$ cat src/rtl/vram_arbiter.sv
// Two-port Wishbone arbiter in front of a single VRAM slave: video fetch and host.
// A granted master owns the bus for its whole CYC tenure; every handover idles one cycle.
module vram_arbiter #(
  parameter int unsigned ADR_W = 13,
  parameter int unsigned DAT_W = 16
) (
  input  logic             CLK_I,
  input  logic             RST_I,
  // video fetch port (read-only)
  input  logic [ADR_W-1:0] V_ADR_I,
  input  logic             V_CYC_I,
  input  logic             V_STB_I,
  output logic             V_ACK_O,
  output logic [DAT_W-1:0] V_DAT_O,
  // host port
  input  logic [ADR_W-1:0] H_ADR_I,
  input  logic             H_CYC_I,
  input  logic             H_STB_I,
  input  logic             H_WE_I,
  input  logic [1:0]       H_SEL_I,
  input  logic [DAT_W-1:0] H_DAT_I,
  output logic [DAT_W-1:0] H_DAT_O,
  output logic             H_ACK_O,
  // VRAM master port
  output logic [ADR_W-1:0] M_ADR_O,
  output logic [DAT_W-1:0] M_DAT_O,
  output logic             M_CYC_O,
  output logic             M_STB_O,
  output logic             M_WE_O,
  output logic [1:0]       M_SEL_O,
  input  logic [DAT_W-1:0] M_DAT_I,
  input  logic             M_ACK_I,
  output logic [1:0]       GNT_O
);

  typedef enum logic [1:0] {StIdle, StVideo, StHost} state_e;

  state_e     state_q;
  logic [1:0] gnt_q;

  always_ff @(posedge CLK_I) begin
    if (!RST_I) begin
      state_q <= StIdle;
      gnt_q   <= 2'b00;
    end else begin
      unique case (state_q)
        StIdle: begin
          // video wins a same-cycle tie
          if (V_CYC_I) begin
            state_q <= StVideo;
            gnt_q   <= 2'b01;
          end else if (H_CYC_I) begin
            state_q <= StHost;
            gnt_q   <= 2'b10;
          end
        end
        StVideo: begin
          if (!V_CYC_I) begin
            state_q <= StIdle;
            gnt_q   <= 2'b00;
          end
        end
        StHost: begin
          if (!H_CYC_I) begin
            state_q <= StIdle;
            gnt_q   <= 2'b00;
          end
        end
        default: begin
          state_q <= StIdle;
          gnt_q   <= 2'b00;
        end
      endcase
    end
  end

  assign GNT_O   = gnt_q;
  assign V_DAT_O = M_DAT_I;
  assign H_DAT_O = M_DAT_I;

  always_comb begin
    M_ADR_O = '0;
    M_DAT_O = '0;
    M_CYC_O = 1'b0;
    M_STB_O = 1'b0;
    M_WE_O  = 1'b0;
    M_SEL_O = 2'b00;
    V_ACK_O = 1'b0;
    H_ACK_O = 1'b0;
    unique case (state_q)
      StVideo: begin
        M_ADR_O = V_ADR_I;
        M_CYC_O = V_CYC_I;
        M_STB_O = V_STB_I;
        M_SEL_O = 2'b11;
        V_ACK_O = M_ACK_I;
      end
      StHost: begin
        M_ADR_O = H_ADR_I;
        M_DAT_O = H_DAT_I;
        M_CYC_O = H_CYC_I;
        M_STB_O = H_STB_I;
        M_WE_O  = H_WE_I;
        M_SEL_O = H_SEL_I;
        H_ACK_O = M_ACK_I;
      end
      default: ;
    endcase
  end

endmodule

$ cat config.mk
export PLATFORM = ihp-sg13g2
export DESIGN_NAME = vram_arbiter
export DESIGN_NICKNAME = d
export VERILOG_FILES = /design/src/rtl/vram_arbiter.sv
export SDC_FILE = /design/constraint.sdc
export NUM_CORES = 1
export LEC_CHECK = 0
export BUFFER_PORTS_ARGS = -buffer_cell sg13g2_buf_2
export CORE_MARGIN = 20
export CORE_UTILIZATION = 29
export DETAILED_ROUTE_END_ITERATION = 16
export PLACE_DENSITY = 0.92
export SYNTH_ARGS = -nofsm -noshare
export SYNTH_HDL_FRONTEND = slang
export SYNTH_SLANG_ARGS = --single-unit
$ cat constraint.sdc
create_clock -name CLK_I -period 0.9 [get_ports CLK_I]
set_input_delay 0.09 -clock CLK_I [delete_from_list [all_inputs] [get_ports CLK_I]]
set_output_delay 0.09 -clock CLK_I [all_outputs]
set_load 0.02 [all_outputs]
==> results of run 1 <==
==> worst paths after layout <==
check | depth (start not counted) | from | slack (ns) | to
max reg2reg | 3 | GNT_O[1] | 0.32 | GNT_O[0]
max | 4 | GNT_O[1] | -0.04 | H_ACK_O
min | 2 | RST_I | 0.12 | GNT_O[0]
min reg2reg | 2 | GNT_O[0] | 0.39 | GNT_O[1]
==> cell usage in the layout, fill, tap and decap left out <==
cell / count
a21o_1: 2
and2_1: 18
and2_2: 2
buf_1: 6
buf_16: 1
buf_2: 77
buf_4: 2
buf_8: 22
dfrbpq_2: 2
inv_1: 15
nand2_1: 1
nand2b_2: 1
nand3b_1: 15
nor2b_1: 2
nor2b_2: 1
nor3_1: 1
o21ai_1: 15
tiehi: 2
==> repair_timing <==
item	in CTS	in global routing
setup endpoints to repair	30	35
pin swaps	8	14
hold endpoints to repair	0	0
gates resized for setup	17	17
setup buffers	3	2
==> cell type report <==
type                            count  area share (%)
Sequential cell                     2            4.77
Multi-Input combinational cell     58            28.1
Tie cell                            2           0.681
Timing Repair Buffer              105            61.4
Inverter                           15            3.83
Clock buffer                        3            1.28
==> critical path, cell delays in order, from the launching register on <==
cell and delay (ns):
dfrbpq_2 0.19, nor2b_2 0.19, buf_2 0.14, and2_1 0.12, buf_8 0.09
==> stage by stage <==
| step | util, % | instances |
|---|---|---|
| final | 60.3 | 185 |
| after global routing | 60.3 | 185 |
| after CTS | 54.3 | 183 |
| after detailed placement | 48.2 | 177 |
| after global placement | 48.2 | 177 |
| after floorplan | - | 116 |
==> report_power, final <==
| part | internal [µW] | switching, µW |
|---|---|---|
| clock | 64.6 | 33.4 |
| sequential | 127 | 3.50 |
| combinational | 189 | 138 |
==> routing by layer <==
layer | share of wire, % | track usage (%) | vias to the layer above
Metal1 | - | - | 464
Metal2 | 50 | 13.7 | 391
Metal3 | 48 | 10.6 | 14
Metal4 | 1.8 | 0.0914 | 0
Metal5 | 0 | 0 | -
==> cell families after synthesis <==
| group | after synthesis | synth area share (%) |
|---|---|---|
| other | 1 | 0.637 |
| flip-flops | 2 | 8.60 |
| buffers and inverters | 54 | 38.5 |
| AND/OR/NAND/NOR | 41 | 38.1 |
| AO/OA/AOI/OAI | 17 | 14.2 |
==> results.yml, run 1 <==
timing:
  finClkSkew_ns: 0.00157
  layout_setup_ws_ns: -0.0439
  setup_tns_ns: -0.367
  fin_hold_ws_ns: 0.118
  setup_viol: 16
  min_period_over_period_pct: 105
  period_needed_ns: 0.944
  fmax_mhz: 1060
  hold_viol: 0
  drv_fanout: 0
  relSlewSlack_pct: 93.8
  rsz0062_at_grt: "yes"
  tightest_slew_ns: 0.156
  slew_violations: 0
detailed_routing:
  drt_first_pass_iters: 4
  wl_metal2_um: 2540
  wl_metal4_um: 93
  ant_nets: 0
  routed_wl_um: 5110
  metal3WireLength_um: 2480
  drc: 0
  via_per_inst: 4.70
  drtIter0Drc: 35
  routedWlPerCell_um: 27.6
  vias: 869
yosys:
  synth_top_area_share_pct: 21.7
  synth_cell_types: 16
  ys_ff_latch: 2
  synth_common_cells: "buf_1 (34), and2_1 (20), inv_1 (15), nand3b_1 (15), o21ai_1 (15)"
  yosysTopAreaCell: "buf_1"
  postSynthCellCount: 115
  yosysMostFrequentCell: "buf_1"
  ys_warn_count: 1
  seq_area_frac_synth_pct: 8.60
  synth_top_flop_cell: "dfrbpq_1"
  synthTopCellsByArea: "buf_1 (22%), nand3b_1 (17%), and2_1 (16%), o21ai_1 (12%), dfrbpq_1 (8.6%)"
  netlist_area_mm2: 0.00114
  avgSynthCellArea_um2: 9.91
die:
  core-area_mm2: 0.00354
  initial_core_util_pct: 32.2
  num_tap_cells: 0
  die_h_um: 103
  die_area_mm2: 0.0105
  die_w_um: 103
  fp-row-count: 15
  io_pins: 138
clocking:
  cts_max_level: 1
  cts-root-buf: "buf_2"
  clk_latency_ns: 0.13
  hold_buffers: 0
  path_clk_slew_ns: 0.02
  cts_tree: "built"
  clockBufferDepth: 2
  cts.sinks: 2
  cts-buffers-inserted: 3
power:
  p_total_uw: 556
  vdd_ir_drop_max_mv: 2.72
  power_leakage_uw: 0.116
  powerDensity_mw_per_mm2: 261
grt:
  grt_max_degree: 9
  antenna_found_initial: 0
  grt_pass1_vias: 846
  grt_use_total_pct: 5.99
  grt_overflow_total: 0
  grt_pass1_wl_um: 6610
cells_and_area:
  layout-drive-gt1-share_pct: 58.4
  fin_area_mm2: 0.00213
  area.growth.synth_to_final_pct: 87.1
  antenna_cells: 0
  fin_nets: 255
  num-fill-cells: 191
  largest_register_ffs: 2
  regArea_um2: 102
  multi_input_comb_area_um2: 599
placed_design:
  postPlaceCellArea_mm2: 0.00171
  post-dp-hpwl_um: 4000
  port_buffers: 89
  gp_congestion: 0.607
  place_worst_setup_slack_ns: 0.0612
critical_path:
  worstPathMaxFanout: 6
  critical_path_arrival_ns: 0.85
  worst-endpoint-required_ns: 0.81
  endpoint_kind: "output pin"
  cp-start-kind: "flip-flop"
  crit_type: "flip-flop to output pin"
min_path:
  hp-class: "input pin to flip-flop"
outcome:
  status: "complete, but fails checks"
  violations: "negative setup slack"
job:
  maxCapViolations: 0
Power figures use the tool's default switching activity.
==> run 2, diff against run 1 <==
--- a/config.mk
+++ b/config.mk
@@ -9,6 +9,7 @@
 export CORE_MARGIN = 20
 export CORE_UTILIZATION = 29
 export DETAILED_ROUTE_END_ITERATION = 16
+export HOLD_SLACK_MARGIN = 0.12
 export PLACE_DENSITY = 0.92
 export SYNTH_ARGS = -nofsm -noshare
 export SYNTH_HDL_FRONTEND = slang
==> run 2 against run 1 <==
The flow still finishes with violations (negative setup slack). Clock power barely moved. Highest routed layer unchanged. Clock skew about the same. Critical path type unchanged. Cell count up 0.54%.
==> results.yml, run 2 (synthesized netlist as in run 1, its figures left out) <==
detailed_routing:
  wl_metal4_um: 91
  via_per_inst: 4.68
  drt_first_pass_iters: 4
  metal3WireLength_um: 2480
  wl_metal2_um: 2540
  drc: 0
  maxUsedRoutingLayer: "Metal4"
  routedWlPerCell_um: 27.5
  ant_nets: 0
  routed_wl_um: 5110
  vias: 871
  drtIter0Drc: 45
die:
  die_w_um: 103
  die_h_um: 103
  die_area_mm2: 0.0105
  fp-row-count: 15
  io_pins: 138
  num_tap_cells: 0
  core-area_mm2: 0.00354
  initial_core_util_pct: 32.2
critical_path:
  endpoint_kind: "output pin"
  cp-start-kind: "flip-flop"
  r2r_cells: 3
  critical_path_arrival_ns: 0.85
  worst-endpoint-required_ns: 0.81
  timing.reg2reg.setup_slack_ns: 0.32
  r2r_end: "GNT_O[0]"
  worstPathCellList: "nor2b_2 > buf_2 > and2_1 > buf_8"
  crit_type: "flip-flop to output pin"
  r2r-start: "GNT_O[1]"
  slowest_delay_ns: 0.19
  cp_num_buf_inv: 2
  worstPathMaxFanout: 6
  slowest_stage: "dfrbpq_2"
  path_delay_family: "simple AND/OR/NAND/NOR gates"
grt:
  antenna_found_initial: 0
  grt_max_degree: 9
  grt_overflow_total: 0
  grt_pass1_vias: 851
  grt_use_total_pct: 5.99
  grt_pass1_wl_um: 6620
timing:
  relSlewSlack_pct: 93.8
  fin_hold_ws_ns: 0.122
  rsz0062_at_grt: "yes"
  hold_viol: 0
  drv_fanout: 0
  layout_setup_ws_ns: -0.0445
  finClkSkew_ns: 0.00153
  tightest_slew_ns: 0.156
  min_period_over_period_pct: 105
  slew_violations: 0
  setup_viol: 16
  fmax_mhz: 1060
  period_needed_ns: 0.945
cells_and_area:
  fin_nets: 256
  fin_area_mm2: 0.00215
  area.growth.synth_to_final_pct: 88.5
  final_cell_mix: "buf_2 (77), buf_8 (22), and2_1 (18)"
  antenna_cells: 0
  multi_input_comb_area_um2: 599
  final_common_cell: "buf_2"
  layout-drive-gt1-share_pct: 58.1
  largest_register_ffs: 2
  num-fill-cells: 192
  regArea_um2: 102
clocking:
  clk_latency_ns: 0.13
  clockBufferDepth: 2
  cts_max_level: 1
  cts_tree: "built"
  cts.sinks: 2
  path_clk_slew_ns: 0.02
  cts-buffers-inserted: 3
  cts-root-buf: "buf_2"
power:
  seq_power_share_pct: 23.3
  switching_power_uw: 176
  vdd_ir_drop_max_mv: 2.72
  p_clk_share_pct: 17.5
  combPwrFrac_pct: 59.1
  p_int_uw: 383
  switching_share_pct: 31.5
  powerDensity_mw_per_mm2: 260
  power_leakage_uw: 0.115
min_path:
  min_delay_path_depth: 3
  hp-start: "H_CYC_I"
  hold_end: "GNT_O[1]"
  hp-class: "input pin to flip-flop"
placed_design:
  gp_congestion: 0.607
  post-dp-hpwl_um: 4000
  port_buffers: 89
  postPlaceCellArea_mm2: 0.00171
outcome:
  violations: "negative setup slack"
  status: "complete, but fails checks"
job:
  maxCapViolations: 0
run 2: power by group through the flow:
stage          logic, µW  clock network, µW  registers (µW)
2_1_floorplan        202                  0             131
3_3_place_gp         257                  0             129
3_5_place_dp         263                  0             129
4_1_cts              297               99.1             130
5_1_grt              351                107             131
6_report             331               98.1             131
run 2: worst min-delay path, cell delays in order:
cell and delay [ns]:
buf_2 0.06, nand2_1 0.04, nor3_1 0.03
run 2: how the worst max path moves through the flow:
stage / slack [ns] / endpoint / from / cells past startpoint
global placement: 0.1 / M_DAT_O[9] / GNT_O[1] / 4
global route: -0.10 / H_ACK_O / GNT_O[1] / 4
finish: -0.04 / H_ACK_O / GNT_O[1] / 4
detailed placement: 0.06 / M_DAT_O[8] / GNT_O[1] / 4
floorplan: 0.03 / M_ADR_O[10] / GNT_O[0] / 4
CTS: -0.02 / M_SEL_O[1] / GNT_O[1] / 4
run 2: timing repair:
item                       CTS  global route
setup buffers                3             2
gates resized for setup     17            17
hold endpoints to repair     1             0
pin swaps                    8            14
hold buffers                 1             0
setup endpoints to repair   30            35
run 2: per-stage QoR:
| step | TNS (ns) | utilization [%] | setup slack (ns) | instances | total power [µW] |
|---|---|---|---|---|---|
| after floorplan | 0 | - | 0.0252 | 116 | 333 |
| after global placement | 0 | 48.2 | 0.0952 | 177 | 386 |
| after detailed placement | 0 | 48.2 | 0.0612 | 177 | 392 |
| after CTS | -0.149 | 54.8 | -0.0235 | 184 | 527 |
| after global routing | -1.84 | 60.7 | -0.102 | 186 | 588 |
| final | -0.367 | 60.7 | -0.0445 | 186 | 559 |
run 2: cell type report:
type / instances / share of cell area [%]
repair buffers: 106 / 61.7
flip-flops and latches: 2 / 4.73
tie cells: 2 / 0.676
inverters: 15 / 3.80
clock buffers: 3 / 1.27
multi-input cells: 58 / 27.9
run 2: routing by layer:
layer	vias up	GRT usage, %
Metal3	12	10.6
Metal2	393	13.7
Metal4	0	0.0914
Metal5	-	0
Metal1	466	-
==> run 3, diff against run 2 <==
--- a/config.mk
+++ b/config.mk
@@ -11,6 +11,7 @@
 export DETAILED_ROUTE_END_ITERATION = 16
 export HOLD_SLACK_MARGIN = 0.12
 export PLACE_DENSITY = 0.92
+export REMOVE_ABC_BUFFERS = 1
 export SYNTH_ARGS = -nofsm -noshare
 export SYNTH_HDL_FRONTEND = slang
 export SYNTH_SLANG_ARGS = --single-unit
==> run 3 against run 2 <==
The run now ends clean. Clock skew is 0.00052 ns lower. Utilization is 8.5 points lower. Via count is 2.2% lower. Combinational power down 17%. Worst setup slack improved by 0.065 ns. Sequential share of layout area is 0.77 points higher. Die area unchanged. Global-route usage unchanged. Sequential power barely moved. First-iteration DRC count rose by 20%. Wire length down 3.8%. Sequential cell count unchanged.
==> results.yml, run 3 (synthesized netlist as in run 1, its figures left out) <==
outcome:
  status: "complete, no violations"
die:
  die_h_um: 103
  die_area_mm2: 0.0105
  num_tap_cells: 0
  core-area_mm2: 0.00354
  die_w_um: 103
  fp-row-count: 15
  initial_core_util_pct: 32.2
  io_pins: 138
cells_and_area:
  fin_nets: 256
  final_cell_mix: "buf_2 (98), and2_1 (20), inv_1 (15), nand3b_1 (15), o21ai_1 (15)"
  area.growth.synth_to_final_pct: 62.1
  largest_register_ffs: 2
  final_common_cell: "buf_2"
  fin_area_mm2: 0.00185
  layout-drive-gt1-share_pct: 58.1
  num-fill-cells: 229
  antenna_cells: 0
  stdcell_count: 186
  final_util_pct: 52.2
placed_design:
  postPlaceCellArea_mm2: 0.00168
  dp.cells: 177
  gp_congestion: 0.626
  post-dp-hpwl_um: 4390
  port_buffers: 89
timing:
  min_period_over_period_pct: 97.8
  finClkSkew_ns: 0.00101
  fmax_mhz: 1140
  setup_viol: 0
  relSlewSlack_pct: 95.5
  slew_violations: 0
  tightest_slew_ns: 0.113
  rsz0062_at_grt: "yes"
  hold_viol: 0
  drv_fanout: 0
  period_needed_ns: 0.880
critical_path:
  endpoint_kind: "output pin"
  crit_type: "flip-flop to output pin"
  critical_path_arrival_ns: 0.79
  worst-endpoint-required_ns: 0.81
  worstPathMaxFanout: 7
  cp-start-kind: "flip-flop"
power:
  switching_power_uw: 157
  power_leakage_uw: 0.118
  combPwrFrac_pct: 55.1
  switching_share_pct: 31.4
  powerDensity_mw_per_mm2: 272
  seq_power_share_pct: 25.9
  p_total_uw: 502
  vdd_ir_drop_max_mv: 3.58
  p_clk_share_pct: 19.0
  p_int_uw: 344
grt:
  grt_pass1_wl_um: 6620
  grt_pass1_vias: 894
  grt_overflow_total: 0
  antenna_found_initial: 0
  grt_max_degree: 9
  grt_use_total_pct: 5.99
min_path:
  hp-class: "input pin to output pin"
clocking:
  clockBufferDepth: 2
  cts-root-buf: "buf_2"
  cts_max_level: 1
  cts.sinks: 2
  cts-buffers-inserted: 3
  cts_tree: "built"
  path_clk_slew_ns: 0.02
  clk_latency_ns: 0.13
detailed_routing:
  routed_wl_um: 4920
  drt_first_pass_iters: 4
  via_per_inst: 4.58
  drtIter0Drc: 54
  ant_nets: 0
  routedWlPerCell_um: 26.4
  drc: 0
  vias: 852
job:
  maxCapViolations: 0
run 3: cell count changes in the layout (fill, tap and decap cells not counted):
cell | before | now
dlygate4sd3_1 | 1 | 2
nor2b_1 | 2 | 1
buf_8 | 22 | 3
buf_1 | 6 | 4
buf_16 | 1 | 0
and2_2 | 2 | 0
nor2b_2 | 1 | 2
buf_2 | 77 | 98
and2_1 | 18 | 20
run 3: path summary, 6_finish.rpt:
path | depth (start not counted) | from | end | slack, ns
max | 4 | GNT_O[0] | M_ADR_O[2] | 0.02
min | 0 | M_DAT_I[11] | V_DAT_O[11] | 0.18
max reg2reg | 3 | GNT_O[1] | GNT_O[0] | 0.29
min reg2reg | 2 | GNT_O[0] | GNT_O[1] | 0.42
run 3: critical path, stage by stage, from the launching register on:
cell	delay (ns)
dfrbpq_2	0.20
nand2b_2	0.12
buf_4	0.09
o21ai_1	0.11
buf_2	0.13
run 3: per-layer routing:
metal	wire, µm	part of all wire (%)	GRT usage, %	up-vias
Metal1	-	-	-	466
Metal2	2190	45	12.5	378
Metal3	2690	55	11.5	8
Metal4	38	0.77	0	0
Metal5	0	0	0	-
run 3: layout make-up:
type / count / area [µm²] / share of cell area, %
inverters: 15 / 81.6 / 4.42
repair buffers: 106 / 1020 / 55.4
clock buffers: 3 / 27.2 / 1.47
flip-flops and latches: 2 / 102 / 5.50
multi-input cells: 58 / 599 / 32.4
tie cells: 2 / 14.5 / 0.786
run 3: stage by stage:
stage               hold WS (ns)  TNS, ns  setup slack [ns]
global route               0.181   -0.543           -0.0450
floorplan                  0.174    -1.70           -0.0713
global placement           0.180        0            0.0963
CTS                        0.180  -0.0291           -0.0170
finish                     0.180        0            0.0200
detailed placement         0.180        0            0.0508
run 3: timing repair:
item | 4_1_cts | 5_1_grt
pin swaps | 1 | 4
endpoints found under the setup margin | 31 | 36
setup buffers | 2 | 2
endpoints found under the hold margin | 2 | 0
resized for setup | 6 | 11
hold buffers | 2 | 0
cloned | 0 | 0
run 3: power by group through the flow:
stage	sequential, µW	clock, µW	combinational, µW
6_report	130	95.3	276
5_1_grt	131	108	297
3_5_place_dp	130	0	253
3_3_place_gp	129	0	248
2_1_floorplan	138	0	101
4_1_cts	130	98.4	263
